**src/rtl/act_sched_pkg.sv**
```systemverilog
// Shared types, default widths and address-map helpers for act_lut_scheduler.
// ACT_SCHED_INDEX_REUSE_EN adds the CALC state used by the index-reuse path.
package act_sched_pkg;

  localparam int unsigned DEF_DATA_W = 8;
  localparam int unsigned DEF_FRAC_W = 4;
  localparam int unsigned DEF_ADDR_W = DEF_DATA_W - DEF_FRAC_W;

`ifdef ACT_SCHED_INDEX_REUSE_EN
  typedef enum logic [2:0] {IDLE, RD_BASE, RD_NEXT, WAIT_NEXT, RESP, CALC} state_t;
`else
  typedef enum logic [2:0] {IDLE, RD_BASE, RD_NEXT, WAIT_NEXT, RESP} state_t;
`endif

  // Offset-binary mapping so the most negative input lands on address 0
  function automatic logic [DEF_ADDR_W-1:0] base_addr_f(input logic [DEF_ADDR_W-1:0] hi);
    return hi ^ DEF_ADDR_W'(1 << (DEF_ADDR_W - 1));
  endfunction

  // Top entry has no successor; interpolate against itself
  function automatic logic [DEF_ADDR_W-1:0] next_addr_f(input logic [DEF_ADDR_W-1:0] a);
    return (a == '1) ? a : a + DEF_ADDR_W'(1);
  endfunction

endpackage

```
**src/rtl/act_interp.sv**
```systemverilog
// Combinational linear interpolator: y = base + floor((next - base) * remaining / 2^FRAC_W).
module act_interp #(
  parameter int unsigned DATA_W = 8,
  parameter int unsigned FRAC_W = 4
) (
  input  logic [DATA_W-1:0] base,
  input  logic [DATA_W-1:0] next,
  input  logic [FRAC_W-1:0] remaining,
  output logic [DATA_W-1:0] y
);

  localparam int unsigned PROD_W = DATA_W + FRAC_W + 1;

  logic signed [DATA_W:0]   diff;
  logic signed [PROD_W-1:0] prod;
  logic signed [PROD_W-1:0] shifted;
  logic signed [PROD_W-1:0] sum;

  assign diff    = $signed({next[DATA_W-1], next}) - $signed({base[DATA_W-1], base});
  assign prod    = PROD_W'(diff) * $signed({{(DATA_W + 1){1'b0}}, remaining});
  assign shifted = prod >>> FRAC_W;
  // Result lies between base and next, so truncation is lossless
  assign sum     = PROD_W'($signed(base)) + shifted;
  assign y       = DATA_W'(sum);

endmodule

```
**src/rtl/act_lut_scheduler.sv**
```systemverilog
// Shares one activation LUT and interpolator among N_REQ requesters (round-robin).
// Optional ACT_SCHED_INDEX_REUSE_EN skips the ROM fetch when the table index repeats.
module act_lut_scheduler
  import act_sched_pkg::*;
#(
  parameter int unsigned N_REQ  = 4,
  parameter int unsigned DATA_W = DEF_DATA_W,
  parameter int unsigned FRAC_W = DEF_FRAC_W,
  parameter int unsigned ADDR_W = DEF_ADDR_W
) (
  input  logic                      clk,
  input  logic                      rst_n,
  input  logic [N_REQ-1:0]          req_valid,
  input  logic [N_REQ*DATA_W-1:0]   req_x,
  output logic [N_REQ-1:0]          req_ready,
  output logic                      rom_en,
  output logic [ADDR_W-1:0]         rom_addr,
  input  logic [DATA_W-1:0]         rom_rdata,
  output logic                      rsp_valid,
  output logic [$clog2(N_REQ)-1:0]  rsp_id,
  output logic [DATA_W-1:0]         rsp_y,
  input  logic                      rsp_ready
);

  localparam int unsigned ID_W = $clog2(N_REQ);

  state_t            state, state_d;
  logic [ID_W-1:0]   rr_ptr, grant_id, pick, id_q;
  logic [N_REQ-1:0]  rot;
  int unsigned       grant_sum;
  logic [DATA_W-1:0] sel_x, x_q, base_q, interp_next, interp_y;
  logic [ADDR_W-1:0] sel_base_addr, cur_base_addr, rom_addr_d;
  logic              accept, rom_en_d, load_base, load_rsp, rsp_valid_d, tag_hit;

  // Round-robin: rotate so rr_ptr is bit 0, pick lowest, rotate back
  always_comb begin
    rot  = N_REQ'({req_valid, req_valid} >> rr_ptr);
    pick = '0;
    for (int i = N_REQ - 1; i >= 0; i--) begin
      if (rot[i]) pick = ID_W'(i);
    end
    grant_sum = 32'(pick) + 32'(rr_ptr);
    if (grant_sum >= N_REQ) grant_sum = grant_sum - N_REQ;
    grant_id = ID_W'(grant_sum);
  end

  assign sel_x         = req_x[32'(grant_id)*DATA_W +: DATA_W];
  assign sel_base_addr = base_addr_f(sel_x[DATA_W-1:FRAC_W]);
  assign cur_base_addr = base_addr_f(x_q[DATA_W-1:FRAC_W]);

`ifdef ACT_SCHED_INDEX_REUSE_EN
  logic [DATA_W-1:0] next_q;
  logic [ADDR_W-1:0] tag_addr;
  logic              tag_valid;

  assign tag_hit     = tag_valid && (tag_addr == sel_base_addr);
  assign interp_next = (state == CALC) ? next_q : rom_rdata;

  // base_q doubles as the tag's base entry; it only changes on a fetch
  always_ff @(posedge clk or negedge rst_n) begin
    if (!rst_n) begin
      next_q    <= '0;
      tag_addr  <= '0;
      tag_valid <= 1'b0;
    end else if (state == WAIT_NEXT) begin
      next_q    <= rom_rdata;
      tag_addr  <= cur_base_addr;
      tag_valid <= 1'b1;
    end
  end
`else
  assign tag_hit     = 1'b0;
  assign interp_next = rom_rdata;
`endif

  act_interp #(.DATA_W(DATA_W), .FRAC_W(FRAC_W)) u_interp (
    .base      (base_q),
    .next      (interp_next),
    .remaining (x_q[FRAC_W-1:0]),
    .y         (interp_y)
  );

  always_ff @(posedge clk or negedge rst_n) begin
    if (!rst_n) state <= IDLE;
    else        state <= state_d;
  end

  // Next state plus next values of the registered ROM/response controls
  always_comb begin
    state_d     = state;
    req_ready   = '0;
    accept      = 1'b0;
    rom_en_d    = 1'b0;
    rom_addr_d  = '0;
    load_base   = 1'b0;
    load_rsp    = 1'b0;
    rsp_valid_d = 1'b0;
    case (state)
      IDLE: begin
        if (|req_valid) begin
          req_ready[grant_id] = 1'b1;
          accept              = 1'b1;
`ifdef ACT_SCHED_INDEX_REUSE_EN
          if (tag_hit) begin
            state_d = CALC;
          end else
`endif
          begin
            state_d    = RD_BASE;
            rom_en_d   = 1'b1;
            rom_addr_d = sel_base_addr;
          end
        end
      end
      RD_BASE: begin
        state_d    = RD_NEXT;
        rom_en_d   = 1'b1;
        rom_addr_d = next_addr_f(cur_base_addr);
      end
      RD_NEXT: begin
        state_d   = WAIT_NEXT;
        load_base = 1'b1;
      end
      WAIT_NEXT: begin
        state_d     = RESP;
        load_rsp    = 1'b1;
        rsp_valid_d = 1'b1;
      end
`ifdef ACT_SCHED_INDEX_REUSE_EN
      CALC: begin
        state_d     = RESP;
        load_rsp    = 1'b1;
        rsp_valid_d = 1'b1;
      end
`endif
      RESP: begin
        if (rsp_ready) state_d = IDLE;
        else           rsp_valid_d = 1'b1;
      end
      default: state_d = IDLE;
    endcase
  end

  always_ff @(posedge clk or negedge rst_n) begin
    if (!rst_n) begin
      rr_ptr    <= '0;
      id_q      <= '0;
      x_q       <= '0;
      base_q    <= '0;
      rom_en    <= 1'b0;
      rom_addr  <= '0;
      rsp_valid <= 1'b0;
      rsp_id    <= '0;
      rsp_y     <= '0;
    end else begin
      rom_en    <= rom_en_d;
      rom_addr  <= rom_addr_d;
      rsp_valid <= rsp_valid_d;
      if (accept) begin
        x_q    <= sel_x;
        id_q   <= grant_id;
        rr_ptr <= (grant_id == ID_W'(N_REQ - 1)) ? '0 : grant_id + ID_W'(1);
      end
      if (load_base) base_q <= rom_rdata;
      if (load_rsp) begin
        rsp_y  <= interp_y;
        rsp_id <= id_q;
      end
    end
  end

endmodule
```
**config.mk**
```make
export PLATFORM = ihp-sg13g2
export DESIGN_NAME = act_lut_scheduler
export DESIGN_NICKNAME = d
export VERILOG_FILES = /design/src/rtl/act_sched_pkg.sv /design/src/rtl/act_interp.sv /design/src/rtl/act_lut_scheduler.sv
export SDC_FILE = /design/constraint.sdc
export NUM_CORES = 1
export LEC_CHECK = 0
export BUFFER_PORTS_ARGS = -buffer_cell sg13g2_buf_2
export CAP_MARGIN = 20
export CELL_PAD_IN_SITES_DETAIL_PLACEMENT = 1
export CELL_PAD_IN_SITES_GLOBAL_PLACEMENT = 1
export CORE_ASPECT_RATIO = 1.2
export CORE_MARGIN = 22
export CORE_UTILIZATION = 51
export DETAILED_ROUTE_END_ITERATION = 8
export PLACE_DENSITY = 0.95
export SYNTH_ARGS = -nofsm -noshare
export SYNTH_HDL_FRONTEND = slang
export SYNTH_HIERARCHICAL = 1
export SYNTH_SLANG_ARGS = --single-unit
export TNS_END_PERCENT = 5
```
**constraint.sdc**
```tcl
create_clock -name clk -period 7.2 [get_ports clk]
set_input_delay 0.72 -clock clk [delete_from_list [all_inputs] [get_ports clk]]
set_output_delay 0.72 -clock clk [all_outputs]
set_load 0.005 [all_outputs]
```
==> results of run 1 <==
[cell usage after synthesis, drive strengths merged, types with 26 or more instances]
cell,number
xnor2,43
nor2,56
nand3,37
o21ai,65
a21oi,46
nor3,26
dfrbpq,39
and2,31
nand2b,28
nand2,76
buf,56
nor2b,35
mux2,41
[per-stage QoR]
step | utilization, % | cell area, sq um | hold WS [ns] | cells | worst slack [ns]
6_report | 55.0 | 10000 | 0.322 | 831 | 2.32
5_1_grt | 55.0 | 10000 | 0.331 | 831 | 2.14
4_1_cts | 55.0 | 10000 | 0.321 | 831 | 2.50
3_5_place_dp | 53.8 | 9830 | 0.312 | 821 | 2.39
3_3_place_gp | 53.8 | 9830 | 0.309 | 821 | 2.61
2_1_floorplan | - | 9450 | 0.297 | 763 | 3.52
[per-layer routing]
layer   vias to the layer above  global-route usage [%]
Metal5                        -                       0
Metal4                        2                    1.81
Metal3                      464                    13.1
Metal2                     3093                    32.7
Metal1                     2850                       -
[cells by family (layout without fill, tap and decap cells)]
group	Yosys count	after routing	synth area share (%)
multiplexers	41	41	7.89
XOR/XNOR	56	56	8.60
flip-flops	39	39	20.2
AO/OA/AOI/OAI	174	174	19.4
buffers and inverters	80	148	7.41
AND/OR/NAND/NOR	373	373	36.5
[how the worst min path moves through the flow]
stage / end / cells after the start / from
after detailed placement: rsp_y[1] / 1 / rsp_y[1]
after global placement: id_q[0] / 1 / id_q[0]
after CTS: rsp_y[7] / 1 / rsp_y[7]
after global routing: rsp_y[7] / 1 / rsp_y[7]
final: rsp_y[7] / 1 / rsp_y[7]
after floorplan: x_q[3] / 1 / x_q[3]
[layout make-up]
cell class	instances	area share (%)
Timing Repair Buffer	114	9.43
Inverter	24	1.32
Clock buffer	9	2.11
Clock inverter	1	0.0542
Multi-Input combinational cell	644	68.1
Sequential cell	39	19.0
[worst register-to-register path: cells and delay by family (launching register included)]
family          cells  stage delay (ns)
simple gates        6             0.91
xor+xnor            3             0.56
buf+inv             1             0.24
flops               1             0.27
mux                 2             0.26
compound gates      9             2.22
[sequential cells by signal, indices dropped and copies added (netlist names)]
register / count
rom_en: 1
rr_ptr: 2
x_q: 8
rsp_y: 8
base_q: 8
id_q: 2
rsp_id: 2
state: 3
rsp_valid: 1
rom_addr: 4
==> results.json, run 1 <==
{
  "drv_fanout": 0,
  "die_x_um": 168,
  "seq_area_sq_mm": 0.00191,
  "cts_tree": "done",
  "postCtsSetupBuffers": 0,
  "crit_fanout": 6,
  "required_ns": 7.26,
  "syn_to_final_growth_pct": 6.32,
  "final_common_cell": "nand2_1",
  "route.metal3.wl_um": 9650,
  "hpwl_um": 21100,
  "ys_seq_elements": 39,
  "antenna_left": 0,
  "r2r_slack_ns": 2.64,
  "htree_levels": 3,
  "syn_area_sq_mm": 0.00945,
  "yosys.area.top_type": "dfrbpq_1",
  "timing.rr.start": "base_q[1]",
  "holdBufCountCts": 0,
  "grt_pass1_wl_um": 41700,
  "synth_top_area_share_pct": 20.2,
  "start_util_pct": 51.7,
  "crit_type": "in2reg",
  "cts_inserted_buffers": 9,
  "synthFlopType": "dfrbpq_1",
  "crit_buf_inv": 2,
  "insertion_delay_ns": 0.18,
  "nets": 879,
  "multiInputGateArea_sq_mm": 0.00684,
  "cts_resized": 0,
  "yosysUniqueCellTypes": 41,
  "grt_max_degree": 9,
  "grt_setup_unrepaired": "false",
  "relSlewSlack_pct": 81.3,
  "finalCritPeriodShare_pct": 67.8,
  "core_sq_mm": 0.0183,
  "drv_cap": 0,
  "path_common_cell": "a221oi_1",
  "path_delay_family": "compound AO/OA/AOI/OAI gates",
  "num_rows": 39,
  "fmax_mhz": 205,
  "wl_um": 27300,
  "drc_errors": 0,
  "drt_iter0_markers": 581,
  "skew_ns": 0.00653,
  "worstSetupStartpointType": "primary input",
  "setup_viol": 0,
  "synth_seq_area_share_pct": 20.2,
  "drt_first_pass_iters": 5,
  "tightest_slew_ns": 0.470,
  "ios": 67,
  "netlist_instances": 763,
  "fill_cells": 1390,
  "diodes": 0,
  "clock-sinks": 39,
  "maxUsedRoutingLayer": "Metal5",
  "synth_area_leaders": "dfrbpq_1 (20%), mux2_1 (7.7%), xnor2_1 (6.6%)",
  "cp_data_arrival_time_ns": 4.95,
  "portBuffers": 66,
  "finalHoldViolations": 0,
  "worstSetupStartpoint": "rom_rdata[1]",
  "wl_metal4_um": 3440,
  "gr-total-overflow": 0,
  "fp.dieH_um": 193,
  "hp-class": "reg2reg",
  "avgSynthCellArea_sq_um": 12.4,
  "end_kind": "flop",
  "wl_per_cell_um": 32.9,
  "ys_warn_count": 4,
  "final_cell_mix": "nand2_1 (73), buf_2 (66), o21ai_1 (65)",
  "grtUsageTotal_pct": 11.2,
  "min_period_ns": 4.88,
  "r2r-end": "rsp_y[7]",
  "worstPathCellList": "buf_2 > nand2b_1 > a221oi_1 > buf_1 > nor2_1 > a221oi_1 > nand3_1 > a221oi_1 > a21oi_1 > xnor2_1 > a21o_1 > o21ai_1 > xor2_1 > o21ai_1 > nand3_1 > a21oi_2 > nand2_2 > a221oi_1 > mux2_1 > nand4_1 > xnor2_1 > mux2_1",
  "clock-root-buffer": "buf_8",
  "cts_buffer_depth": 2,
  "reg2reg_depth": 21,
  "dieArea_sq_mm": 0.0325,
  "crit_cells": 22,
  "finalSetupTns_ns": 0,
  "n_tap_cell": 0,
  "grt_pass1_vias": 6020,
  "syn-num-nets": 810,
  "wl_metal2_um": 14200,
  "status": "completed",
  "critPathSlowestCell": "a221oi_1",
  "critical-path-max-stage-delay_ns": 0.41,
  "clk_pin_slew_ns": 0.03,
  "vias": 6409,
  "gp_congestion": 0.580,
  "antenna_found_initial": 0,
  "drive_above_1_share_pct": 11.9,
  "slew_viol_final": 0,
  "endpoint": "rsp_y[7]",
  "via_per_inst": 7.71
}
Power of run 1 is left out: the tool's default activity adds up to more than one toggle a clock period on the data nets, which glitch-free logic cannot reach.
==> run 2, diff against run 1 <==
- CORE_UTILIZATION: 51 -> 42
- PLACE_DENSITY: 0.95 -> 0.88
- clock period: 7.2 -> 4.36 ns (I/O delays scaled with it)
==> results.json, run 2 (synthesis gave the netlist of run 1 again) <==
{
  "antenna_found_initial": 0,
  "clock-sinks": 39,
  "worstSetupStartpointType": "primary input",
  "ios": 67,
  "n_tap_cell": 0,
  "gp_congestion": 0.558,
  "fp.dieH_um": 208,
  "finalSetupTns_ns": 0,
  "drt_first_pass_iters": 4,
  "nets": 886,
  "die_x_um": 181,
  "tightest_slew_ns": 0.392,
  "drv_fanout": 0,
  "min_period_ns": 4.05,
  "crit_fanout": 8,
  "wl_um": 23800,
  "htree_levels": 3,
  "syn_to_final_growth_pct": 6.86,
  "cts_tree": "done",
  "num_rows": 43,
  "skew_ns": 0.00328,
  "cts_inserted_buffers": 9,
  "multiInputGateArea_sq_mm": 0.00684,
  "grt_max_degree": 9,
  "cp_data_arrival_time_ns": 4.10,
  "insertion_delay_ns": 0.17,
  "grt_pass1_wl_um": 37900,
  "start_util_pct": 42.5,
  "hp-class": "reg2reg",
  "finalCritPeriodShare_pct": 92.8,
  "drive_above_1_share_pct": 11.8,
  "portBuffers": 66,
  "fill_cells": 1734,
  "vias": 5834,
  "grt_setup_unrepaired": "false",
  "clock-root-buffer": "buf_8",
  "hold_slack_ns": 0.319,
  "seq_area_sq_mm": 0.00191,
  "relSlewSlack_pct": 84.4,
  "drv_cap": 0,
  "grt_pass1_vias": 5799,
  "top_regs": "base_q: 8 flops, rsp_y: 8 flops, x_q: 8 flops",
  "fin_util_pct": 45.4,
  "wl_per_cell_um": 28.4,
  "end_kind": "flop",
  "final_cell_mix": "nand2_1 (73), buf_2 (66), o21ai_1 (65)",
  "required_ns": 4.41,
  "slew_viol_final": 0,
  "final_common_cell": "nand2_1",
  "core_sq_mm": 0.0222,
  "clk_pin_slew_ns": 0.03,
  "fmax_mhz": 247,
  "cts_resized": 0,
  "diodes": 0,
  "grtUsageTotal_pct": 8.57,
  "gr-total-overflow": 0,
  "placed_cell_area_sq_mm": 0.00986,
  "drc_errors": 0,
  "dieArea_sq_mm": 0.0377,
  "hpwl_um": 19800,
  "antenna_left": 0,
  "via_per_inst": 6.96,
  "setup_viol": 0,
  "crit_type": "in2reg",
  "fin_area_sq_mm": 0.0101,
  "status": "completed",
  "cts_buffer_depth": 2,
  "finalHoldViolations": 0,
  "drt_iter0_markers": 439
}
[run 2: metrics by stage]
stage	std cells	setup slack [ns]
2_1_floorplan	763	0.961
4_1_cts	836	0.313
5_1_grt	838	0.0310
6_report	838	0.314
3_3_place_gp	826	0.254
3_5_place_dp	826	0.158
[run 2: timing repair]
action / CTS / global route
endpoints found under the setup margin: 0 / 1
hold buffers: 0 / 0
hold endpoints to repair: 0 / 0
setup buffers: 0 / 2
[run 2: layout make-up]
type,count,area share (%)
clock buffer,9,2.10
clock inverter,1,0.0539
inverter,24,1.31
multi-input combinational,644,67.7
sequential,39,18.9
timing repair buffer,121,9.88
[run 2: critical path: stages]
cell and delay, ns:
buf_2 0.09, nand2b_1 0.10, a21o_1 0.20, a221oi_1 0.35, buf_1 0.17, and3_2 0.16
nor2_1 0.05, xnor2_1 0.33, mux2_1 0.25, a22oi_1 0.11, xnor2_1 0.16, xnor2_1 0.23
a221oi_1 0.10, or3_1 0.20, nor2_2 0.08, xor2_1 0.24, a221oi_1 0.14, or3_1 0.18
mux2_1 0.15, nand4_1 0.12, xnor2_1 0.12, mux2_1 0.11
[run 2: metal layers]
metal,wire length (um),track usage [%],vias up,share of wire (%)
Metal1,-,-,2869,-
Metal2,13200,24.7,2742,55
Metal3,9140,11.0,219,38
Metal4,1480,0.578,4,6.2
Metal5,11,0,-,0.046
[run 2: path summary, 6_finish.rpt]
path | from | endpoint | slack [ns] | cells after the start
max | rom_rdata[1] | rsp_y[7] | 0.31 | 22
min | rsp_y[6] | rsp_y[6] | 0.32 | 1
max reg2reg | base_q[1] | rsp_y[7] | 0.35 | 21
min reg2reg | rsp_y[6] | rsp_y[6] | 0.32 | 1
max in group asynchronous | rst_n | rsp_y[6] | 3.06 | 4
min in group asynchronous | rst_n | rsp_y[2] | 0.50 | 1
Power of run 2 is left out for the same reason.
==> run 3, diff against run 2 <==
- clock period: 4.36 -> 3.3 ns (I/O delays scaled with it)
==> results.json, run 3 (synthesis gave the netlist of run 1 again) <==
{
  "hpwl_um": 24700,
  "critPathSlowestCell": "a221oi_1",
  "finalCritPeriodShare_pct": 126,
  "endpoint": "rsp_y[7]",
  "syn_to_final_growth_pct": 27.8,
  "drt_iter0_markers": 1168,
  "via_per_inst": 8.09,
  "grt_setup_unrepaired": "true",
  "insertion_delay_ns": 0.18,
  "violations": "negative setup slack",
  "n_tap_cell": 0,
  "drt_first_pass_iters": 5,
  "fin_ws_ns": -0.870,
  "nets": 1123,
  "fill_cells": 1696,
  "reg2reg_depth": 28,
  "tightest_slew_ns": 0.387,
  "cts_tree": "done",
  "setup_viol": 5,
  "status": "finished with violations",
  "critical-path-max-stage-delay_ns": 0.25,
  "dieArea_sq_mm": 0.0377,
  "fin_util_pct": 54.3,
  "fp.dieH_um": 208,
  "dp_slack_ns": -0.469,
  "min_delay_path_depth": 1,
  "crit_type": "in2reg",
  "antenna_found_initial": 0,
  "r2r-end": "rsp_y[7]",
  "cts_inserted_buffers": 9,
  "drv_fanout": 0,
  "clock-root-buffer": "buf_8",
  "wl_um": 44200,
  "finalHoldViolations": 0,
  "final_common_cell": "buf_1",
  "wl_per_cell_um": 41.1,
  "core_sq_mm": 0.0222,
  "relSlewSlack_pct": 84.6,
  "die_x_um": 181,
  "fmax_mhz": 240,
  "holdBufCountCts": 0,
  "hp-class": "reg2reg",
  "clk_pin_slew_ns": 0.03,
  "grtUsageTotal_pct": 14.2,
  "end_kind": "flop",
  "skew_ns": 0.00653,
  "cp_data_arrival_time_ns": 4.22,
  "diodes": 0,
  "gr-total-overflow": 0,
  "drv_cap": 0,
  "required_ns": 3.35,
  "min_period_ns": 4.17,
  "portBuffers": 66,
  "final_cell_mix": "buf_1 (246), buf_2 (106), nand2_1 (69)",
  "worstSetupStartpoint": "rom_rdata[2]",
  "crit_fanout": 5,
  "slew_viol_final": 0,
  "start_util_pct": 42.5,
  "drive_above_1_share_pct": 15.6,
  "grt_pass1_wl_um": 59700,
  "grt_pass1_vias": 7786,
  "gp_congestion": 0.560,
  "cts_buffer_depth": 2,
  "clock-sinks": 39,
  "timing.rr.start": "base_q[1]",
  "worstSetupStartpointType": "primary input",
  "antenna_left": 0,
  "num_rows": 43,
  "path_common_cell": "buf_2",
  "grt_max_degree": 9,
  "ios": 67,
  "drc_errors": 0,
  "top_regs": "base_q: 8 flops, rsp_y: 8 flops, x_q: 8 flops",
  "vias": 8696,
  "htree_levels": 3,
  "r2r_slack_ns": -0.84
}
[run 3: critical path, delay by kind of cell]
kind / cells / cell delay [ns]
buffers and inverters: 11 / 1.22
muxes: 2 / 0.32
and+or+nand+nor: 5 / 0.56
AOI/OAI and AO/OA: 10 / 1.50
xor gates and xnor gates: 2 / 0.29
[run 3: how the worst min path moves through the flow]
stage | from | to | slack, ns
2_1_floorplan | x_q[3] | x_q[3] | 0.30
3_3_place_gp | rsp_y[5] | rsp_y[5] | 0.31
3_5_place_dp | id_q[1] | rsp_id[1] | 0.31
4_1_cts | rsp_y[6] | rsp_y[6] | 0.32
5_1_grt | id_q[1] | id_q[1] | 0.35
6_report | id_q[1] | id_q[1] | 0.34
[run 3: through the flow]
step,std cells,TNS (ns),area (sq um),hold slack [ns]
2_1_floorplan,763,0,9450,0.297
3_3_place_gp,1006,-0.283,11200,0.309
3_5_place_dp,1006,-0.857,11200,0.312
4_1_cts,1056,-0.317,11900,0.323
5_1_grt,1075,-2.98,12100,0.346
6_report,1075,-2.43,12100,0.339
[run 3: per-layer routing]
layer   vias up  routed length [um]  GRT usage, %
Metal1     3350                   -             -
Metal2     4149               19700          39.5
Metal3     1157               14400          15.8
Metal4       40                9950          5.37
Metal5        -                 164        0.0462
[run 3: area by class of cell]
cell class,instances,area (sq um),area share (%)
multi-input combinational,644,6960,57.6
clock buffer,9,212,1.76
sequential,39,1910,15.8
inverter,24,132,1.10
timing repair buffer,358,2850,23.6
clock inverter,1,5.44,0.0451
[run 3: timing repair]
action	4_1_cts	5_1_grt
hold endpoints to repair	0	0
cloned	0	0
setup buffers	40	19
setup endpoints to repair	3	5
resized for setup	29	7
pin swaps	38	23
Power of run 3 is left out for the same reason.
